<file path="src/rtl/pe_mac_ctrl_pkg.sv">
// rtl/pe_mac_ctrl_pkg.sv - shared types and default widths for the PE_MAC row controller

package pe_mac_ctrl_pkg;

  localparam int DEF_DW    = 8;
  localparam int DEF_AW    = 16;
  localparam int DEF_K_MAX = 64;

  typedef enum logic [2:0] {
    IDLE,
    CLEAR,
    STREAM,
    DRAIN,
    OUT
  } pe_ctrl_state_e;

  typedef struct packed {
    logic [DEF_DW-1:0] m;
    logic [DEF_DW-1:0] f;
  } pe_pair_t;

endpackage

</file>
<file path="src/rtl/pe_mac_ctrl.sv">
// rtl/pe_mac_ctrl.sv - dot-product sequencer for one PE_MAC row (clear, stream, drain, result handshake)
// Optional stall timeout enabled by defining PE_MAC_CTRL_TIMEOUT_EN.

module pe_mac_ctrl
  import pe_mac_ctrl_pkg::*;
#(
  parameter int DW     = DEF_DW,
  parameter int AW     = DEF_AW,
  parameter int K_MAX  = DEF_K_MAX,
  parameter int CW     = $clog2(K_MAX + 1),
  parameter int PE_LAT = 1,
  parameter int TO_CYC = 255
) (
  input  logic          clk,
  input  logic          rst,
  input  logic          start,
  input  logic [CW-1:0] cfg_len,
  output logic          busy,
  output logic          done,
  output logic          err,
  input  logic          in_valid,
  output logic          in_ready,
  input  logic [DW-1:0] in_m,
  input  logic [DW-1:0] in_f,
  output logic          pe_clr,
  output logic          pe_en,
  output logic [DW-1:0] pe_m,
  output logic [DW-1:0] pe_f,
  input  logic [AW-1:0] pe_mac,
  output logic          out_valid,
  input  logic          out_ready,
  output logic [AW-1:0] out_data
);

  localparam int DCW = (PE_LAT > 1) ? $clog2(PE_LAT) : 1;

  pe_ctrl_state_e r_state, w_state_n;
  logic [CW-1:0]  r_len;
  logic [CW-1:0]  r_cnt;
  logic [DCW-1:0] r_dcnt;
  logic [AW-1:0]  r_data;
  logic           r_done;

  logic           w_hs;
  logic           w_last;
  logic           w_drain_end;
  logic [CW-1:0]  w_len_clamp;
  logic           w_timeout;

  assign w_hs        = in_valid && (r_state == STREAM);
  assign w_last      = w_hs && ((r_cnt + CW'(1)) == r_len);
  assign w_drain_end = (r_state == DRAIN) && (r_dcnt == DCW'(PE_LAT - 1));
  assign w_len_clamp = (cfg_len > CW'(K_MAX)) ? CW'(K_MAX) : cfg_len;

`ifdef PE_MAC_CTRL_TIMEOUT_EN
  localparam int SW = $clog2(TO_CYC + 1);
  logic [SW-1:0] r_stall;

  // Counts consecutive STREAM cycles without an operand handshake.
  always_ff @(posedge clk) begin
    if (rst || (r_state != STREAM) || w_hs) begin
      r_stall <= '0;
    end else begin
      r_stall <= r_stall + SW'(1);
    end
  end

  assign w_timeout = (r_state == STREAM) && !w_hs && (r_stall == SW'(TO_CYC - 1));
`else
  assign w_timeout = 1'b0;
`endif

  always_ff @(posedge clk) begin
    if (rst) begin
      r_state <= IDLE;
      r_len   <= '0;
      r_cnt   <= '0;
      r_dcnt  <= '0;
      r_data  <= '0;
      r_done  <= 1'b0;
    end else begin
      r_state <= w_state_n;
      r_done  <= (r_state == OUT) && out_ready;
      case (r_state)
        IDLE: begin
          if (start) begin
            r_len <= w_len_clamp;
            r_cnt <= '0;
            if (cfg_len == '0) begin
              r_data <= '0;
            end
          end
        end
        CLEAR: begin
          r_cnt  <= '0;
          r_dcnt <= '0;
        end
        STREAM: begin
          if (w_hs) begin
            r_cnt <= r_cnt + CW'(1);
          end
        end
        DRAIN: begin
          r_dcnt <= r_dcnt + DCW'(1);
          if (w_drain_end) begin
            r_data <= pe_mac;
          end
        end
        default: begin
        end
      endcase
    end
  end

  // Idle operand slots feed zeros so the PE accumulator holds its value.
  always_comb begin
    w_state_n = r_state;
    in_ready  = 1'b0;
    pe_clr    = 1'b0;
    pe_en     = 1'b0;
    pe_m      = '0;
    pe_f      = '0;
    out_valid = 1'b0;
    err       = w_timeout;
    case (r_state)
      IDLE: begin
        if (start) begin
          w_state_n = (cfg_len == '0) ? OUT : CLEAR;
        end
      end
      CLEAR: begin
        pe_clr    = 1'b1;
        w_state_n = STREAM;
      end
      STREAM: begin
        in_ready = 1'b1;
        if (w_hs) begin
          pe_en = 1'b1;
          pe_m  = in_m;
          pe_f  = in_f;
        end
        if (w_timeout) begin
          pe_clr    = 1'b1;
          w_state_n = IDLE;
        end else if (w_last) begin
          w_state_n = DRAIN;
        end
      end
      DRAIN: begin
        if (w_drain_end) begin
          w_state_n = OUT;
        end
      end
      OUT: begin
        out_valid = 1'b1;
        if (out_ready) begin
          w_state_n = IDLE;
        end
      end
      default: begin
        w_state_n = IDLE;
      end
    endcase
  end

  assign busy     = (r_state != IDLE);
  assign done     = r_done;
  assign out_data = r_data;

endmodule

</file>
<file path="config.mk">
export PLATFORM = ihp-sg13g2
export DESIGN_NAME = pe_mac_ctrl
export DESIGN_NICKNAME = d
export VERILOG_FILES = /design/src/rtl/pe_mac_ctrl_pkg.sv /design/src/rtl/pe_mac_ctrl.sv
export SDC_FILE = /design/constraint.sdc
export NUM_CORES = 1
export LEC_CHECK = 0
export BUFFER_PORTS_ARGS = -buffer_cell sg13g2_buf_4
export CAP_MARGIN = 40
export CELL_PAD_IN_SITES_DETAIL_PLACEMENT = 0
export CELL_PAD_IN_SITES_GLOBAL_PLACEMENT = 1
export CORE_MARGIN = 22
export CORE_UTILIZATION = 40
export CTS_CLUSTER_SIZE = 7
export DETAILED_ROUTE_END_ITERATION = 8
export PLACE_DENSITY = 0.9
export SLEW_MARGIN = 5
export SYNTH_ARGS = -nofsm -noshare
export SYNTH_HDL_FRONTEND = slang
export SYNTH_SLANG_ARGS = --single-unit
</file>
<file path="constraint.sdc">
create_clock -name clk -period 2.1 [get_ports clk]
set_clock_uncertainty 0.1 [all_clocks]
set_input_delay 0.42 -clock clk [delete_from_list [all_inputs] [get_ports clk]]
set_output_delay 0.42 -clock clk [all_outputs]
set_load 0.01 [all_outputs]
</file>
==> summary.txt, run 1 <==
Die
  • I/O pin cnt: 83
  • Die X: 137 µm
  • Core footprint: 0.00845 mm²
  • Die extent in y: 137 µm
  • Starting Density: 41.4%
  • Std-Cell Rows: 24
  • Die ar.: 0.0189 mm²
  • Tap Count: 0

Worst setup path
  • Setup CP Type: input port to primary output
  • Crit-path max FO: 8
  • FF-to-FF path depth: 7
  • Req. time, crit path: 1580 ps
  • Worst Setup End Kind: primary output
  • CP startpoint kind: input port
  • Arr. time, crit path: 1270 ps

Synth
  • Largest cells by area after synthesis: dfrbpq_1 49%, and2_1 6.0%, nor2_1 5.6%
  • Netlist cell types: 34
  • Register area share after synthesis: 49.1%
  • Top post-synthesis cells by count: 35 x dfrbpq_1, 27 x nor2_1, 23 x and2_1
  • Yosys warnings: 1
  • Top FF cell, synth: dfrbpq_1
  • Most common cell in the netlist: dfrbpq_1
  • Cell taking the most area after synthesis: dfrbpq_1
  • Mapped cell area: 0.00349 mm²
  • Synth Area per Inst: 15.9 µm²
  • Yosys reg bits: 35
  • Area fraction of the dominant cell type after synthesis: 49.1%
  • Post-Synthesis Cells: 220

Clocking
  • Num CTS Buffers: 9
  • CTS root buf: buf_4
  • Setup repair bufs after CTS: 0
  • Cts repair resizes: 0
  • Worst-Skew Late Latency: 220 ps
  • CTS Buffer Depth: 2
  • Clk slew on worst S/H paths: 40 ps
  • CTS HTree Levels: 3
  • CTS tree: built
  • Post-CTS Hold Fix Bufs: 0
  • Sink Count: 35

Finish
  • Proportion of layout cells with a drive suffix above 1: 27.4%
  • Filler Cells Inserted: 468
  • P&R area growth vs syn: 43.3%
  • Final Instance Area: 0.00501 mm²
  • Antenna diode instance count: 0
  • # nets final: 388

STA
  • Final Setup Violations: 0
  • Unrepaired setup endpoints after global routing: no
  • Fin crit share: 85.1%
  • Fin. max-slew vios: 0
  • Max frequency: 559 MHz
  • Slew @ Worst Pin: 408 ps
  • Slew margin rel.: 83.7%
  • Total negative slack: 0 ps
  • Final min period: 1790 ps
  • Max-fanout violation count: 0
  • Final Hold Fails: 0

Power
  • Maximum vdd drop: 3750 µV
  • Power Dens Cells: 306 mW/mm²
  • Leak pwr: 248 nW

Detailed routing
  • ANT nets after route: 0
  • Vias after detailed routing: 1832
  • Initial DRT Pass Iterations: 4
  • Number of DRC markers in iteration 0: 105
  • Vias/cell: 5.28
  • Routed wire length: 8340 µm
  • WL/cell: 24.0 µm
  • Drt drc: 0

Placed design
  • Count of input and output buffers: 81
  • Area of placed instances: 0.00485 mm²
  • DP Wirelength: 7100 µm
  • Placer Congestion: 0.552

Run
  • Max-cap viol count: 0

Global route
  • Vias in the first global route: 1875
  • Total Routing Usage GR: 6.28%
  • Gr ovfl total: 0
  • First-pass GRT wire length: 13000 µm
  • Initial antenna violation count: 0
  • Largest net degree at the start of global routing: 9

Worst hold path
  • Hold Path Cell Cnt: 2
  • HP Class: flip-flop to flip-flop

Outcome
  • Status: finished, final reports clean
-- routing by layer --
layer / up-vias / wire, µm / GRT usage [%]
Metal1: 1001 / - / -
Metal2: 792 / 4540 / 16.4
Metal3: 39 / 3620 / 9.60
Metal4: 0 / 181 / 0
Metal5: - / 0 / 0
-- power breakdown --
group	switching, mW	internal, mW	total, mW
sequential	0.0151	0.939	0.955
combinational	0.125	0.132	0.258
clock	0.156	0.164	0.320
-- worst max-delay path: stages --
cell,delay (ps)
buf_4,70
nor2b_1,110
nand2_2,110
inv_1,140
buf_1,170
and2_1,140
buf_4,110
-- cell type report --
class	instances	area, µm²	share of cell area [%]
repair buffers	93	1260	25.2
clock inverters	5	27.2	0.543
clock buffers	9	131	2.61
flip-flops and latches	35	1710	34.2
inverters	6	32.7	0.652
tie cells	36	261	5.22
multi-input cells	163	1580	31.5
-- registers in the layout, indices dropped and copies added, names as in the netlist --
register,flops
out_data,16
r_cnt,7
r_len,7
r_state,3
done,1
r_dcnt,1
-- metrics by stage --
step / hold WS, ps / setup WS (ps) / power [mW] / std cells / util, %
after CTS: 209 / 305 / 1.55 / 347 / 59.3
after global placement: 194 / 362 / 1.22 / 333 / 57.4
final: 207 / 313 / 1.53 / 347 / 59.3
after floorplan: 181 / 558 / 1.10 / 254 / -
after detailed placement: 198 / 309 / 1.23 / 333 / 57.4
after global routing: 224 / 196 / 1.60 / 347 / 59.3
-- layout by cell type (no fill, tap or decap), types with 3 or more instances in the layout --
cell type	instances
a21oi_1	19
buf_1	12
inv_1	11
nand3_1	4
xnor2_1	3
nand3b_1	9
a22oi_1	17
dfrbpq_1	35
buf_4	90
o21ai_1	10
nand2b_1	5
nor2b_1	4
nand4_1	5
nand2_1	15
and2_1	23
tiehi	35
nor2_1	27
nor3_1	3
-- kinds of logic (layout without fill, tap and decap cells) --
group | Yosys count | count (layout) | share of synthesized area [%]
AND/OR/NAND/NOR | 108 | 108 | 28.6
buffers and inverters | 20 | 113 | 5.35
AO/OA/AOI/OAI | 49 | 49 | 14.0
other | 2 | 36 | 0.415
multiplexers | 1 | 1 | 0.519
XOR/XNOR | 5 | 5 | 2.08
flip-flops | 35 | 35 | 49.1
-- final timing paths --
| path | start | end | slack, ps |
|---|---|---|---|
| worst max register to register | r_state[1]$_SDFFE_PP0P_ | out_data[7]$_SDFFE_PP0P_ | 690 |
| worst min register to register | r_len[6]$_SDFFE_PP0P_ | r_len[6]$_SDFFE_PP0P_ | 210 |
| worst min-delay path | r_len[6]$_SDFFE_PP0P_ | r_len[6]$_SDFFE_PP0P_ | 210 |
| worst max-delay path | in_valid | pe_f[2] | 310 |
No activity file was read; power rests on OpenSTA's default activity.
==> run 2, diff against run 1 <==
--- a/config.mk
+++ b/config.mk
@@ -13,8 +13,7 @@
 export CORE_UTILIZATION = 40
 export CTS_CLUSTER_SIZE = 7
 export DETAILED_ROUTE_END_ITERATION = 8
-export PLACE_DENSITY = 0.9
-export SLEW_MARGIN = 5
+export PLACE_DENSITY = 0.87
 export SYNTH_ARGS = -nofsm -noshare
 export SYNTH_HDL_FRONTEND = slang
 export SYNTH_SLANG_ARGS = --single-unit
==> summary.txt, run 2 (synthesis results as in run 1) <==
Clocking
  • CTS HTree Levels: 3
  • Setup repair bufs after CTS: 0
  • Cts repair resizes: 0
  • Worst-Skew Late Latency: 230 ps
  • CTS root buf: buf_4
  • CTS tree: built
  • Sink Count: 35
  • Post-CTS Hold Fix Bufs: 0
  • Num CTS Buffers: 9
  • CTS Buffer Depth: 2
  • Clk slew on worst S/H paths: 40 ps

Worst setup path
  • Arr. time, crit path: 1210 ps
  • Worst Setup End Kind: primary output
  • Req. time, crit path: 1580 ps
  • CP startpoint kind: input port
  • Setup CP Type: input port to primary output
  • Flop2flop setup slack: 750 ps
  • Crit-path max FO: 8

Detailed routing
  • WL/cell: 23.5 µm
  • Routed wire length: 8210 µm
  • ANT nets after route: 0
  • Number of DRC markers in iteration 0: 43
  • Initial DRT Pass Iterations: 4
  • Metal2 wire length: 4520 µm
  • Vias after detailed routing: 1764
  • Metal3 wire len: 3610 µm
  • Detail Route Metal4 WL: 78 µm
  • Vias/cell: 5.05
  • Drt drc: 0

Placed design
  • Cells after DPL: 335
  • Count of input and output buffers: 81
  • Place WS: 353 ps
  • Placer Congestion: 0.589
  • Area of placed instances: 0.00486 mm²
  • DP Wirelength: 6990 µm

Finish
  • Layout Cells excl Fill: 349
  • Area occupied by multi-input gates: 0.00158 mm²
  • Max reg flops: 16
  • Final Instance Area: 0.00502 mm²
  • Most frequent cells in the layout: 90 x buf_4, 35 x dfrbpq_1, 35 x tiehi
  • Antenna diode instance count: 0
  • Filler Cells Inserted: 486
  • Proportion of layout cells with a drive suffix above 1: 27.2%
  • Register area: 0.00171 mm²
  • Most common cell after layout, fill and taps aside: buf_4
  • # nets final: 390
  • Final Util: 59.5%
  • P&R area growth vs syn: 43.7%

Run
  • Max-cap viol count: 0

Global route
  • First-pass GRT wire length: 12900 µm
  • Largest net degree at the start of global routing: 9
  • Vias in the first global route: 1946
  • Gr ovfl total: 0
  • Total Routing Usage GR: 6.17%
  • Initial antenna violation count: 0

Die
  • Starting Density: 41.4%
  • Die extent in y: 137 µm
  • Std-Cell Rows: 24
  • Core footprint: 0.00845 mm²
  • Die ar.: 0.0189 mm²
  • Tap Count: 0
  • Die X: 137 µm
  • I/O pin cnt: 83

STA
  • Final Hold Fails: 0
  • Final Setup Violations: 0
  • Max frequency: 578 MHz
  • Final min period: 1730 ps
  • Post-route setup slack: 370 ps
  • Hold Slack: 205 ps
  • Max-fanout violation count: 0
  • Fin. max-slew vios: 0
  • Slew @ Worst Pin: 389 ps
  • Unrepaired setup endpoints after global routing: no
  • Slew margin rel.: 84.5%
  • Fin crit share: 82.4%
  • Total negative slack: 0 ps

Power
  • Switching share of power: 19.1%
  • NetSw: 292 µW
  • Leak pwr: 242 nW
  • Power Dens Cells: 304 mW/mm²
  • Total Power: 1.53 mW
  • Maximum vdd drop: 3340 µV
  • Clk network pwr share: 20.7%
  • Part of the power in combinational logic: 16.9%
  • Seq pwr share: 62.4%
  • Cell Int Power: 1.24 mW

Worst hold path
  • HP Class: flip-flop to flip-flop

Outcome
  • Status: finished, final reports clean
==> run 2: changes by cell type in the layout (fill, tap and decap cells not counted) <==
cell   delta
buf_1     +2
==> run 2: area by class of cell <==
cell class	instances	area share [%]
tie cells	36	5.20
multi-input cells	163	31.4
clock buffers	9	2.60
clock inverters	5	0.542
flip-flops and latches	35	34.1
repair buffers	95	25.4
inverters	6	0.650
==> run 2: path summary, 6_finish.rpt <==
path	start	endpoint	cells past startpoint
worst min-delay path	r_len[2]$_SDFFE_PP0P_	r_len[2]$_SDFFE_PP0P_	2
worst max register to register	r_state[0]$_SDFFE_PP0P_	r_state[0]$_SDFFE_PP0P_	7
worst max-delay path	in_valid	pe_m[6]	7
worst min register to register	r_len[2]$_SDFFE_PP0P_	r_len[2]$_SDFFE_PP0P_	2
==> run 2: layer usage <==
metal	global-route usage, %	vias up	part of all wire, %
Metal1	-	1000	-
Metal4	0	0	0.95
Metal3	9.70	15	44
Metal2	15.7	749	55
Metal5	0	-	0
==> run 2: power groups by stage <==
stage	combinational, mW	clock [mW]	sequential, mW
after floorplan	0.137	0	0.966
after global placement	0.259	0	0.965
after detailed placement	0.260	0	0.965
after CTS	0.261	0.328	0.955
after global routing	0.285	0.353	0.956
final	0.258	0.316	0.954
==> run 2: worst max-delay path, stage by stage <==
cell,delay [ps]
buf_4,70
nor2b_1,110
nand2_2,110
inv_1,120
buf_1,160
and2_1,130
buf_4,90
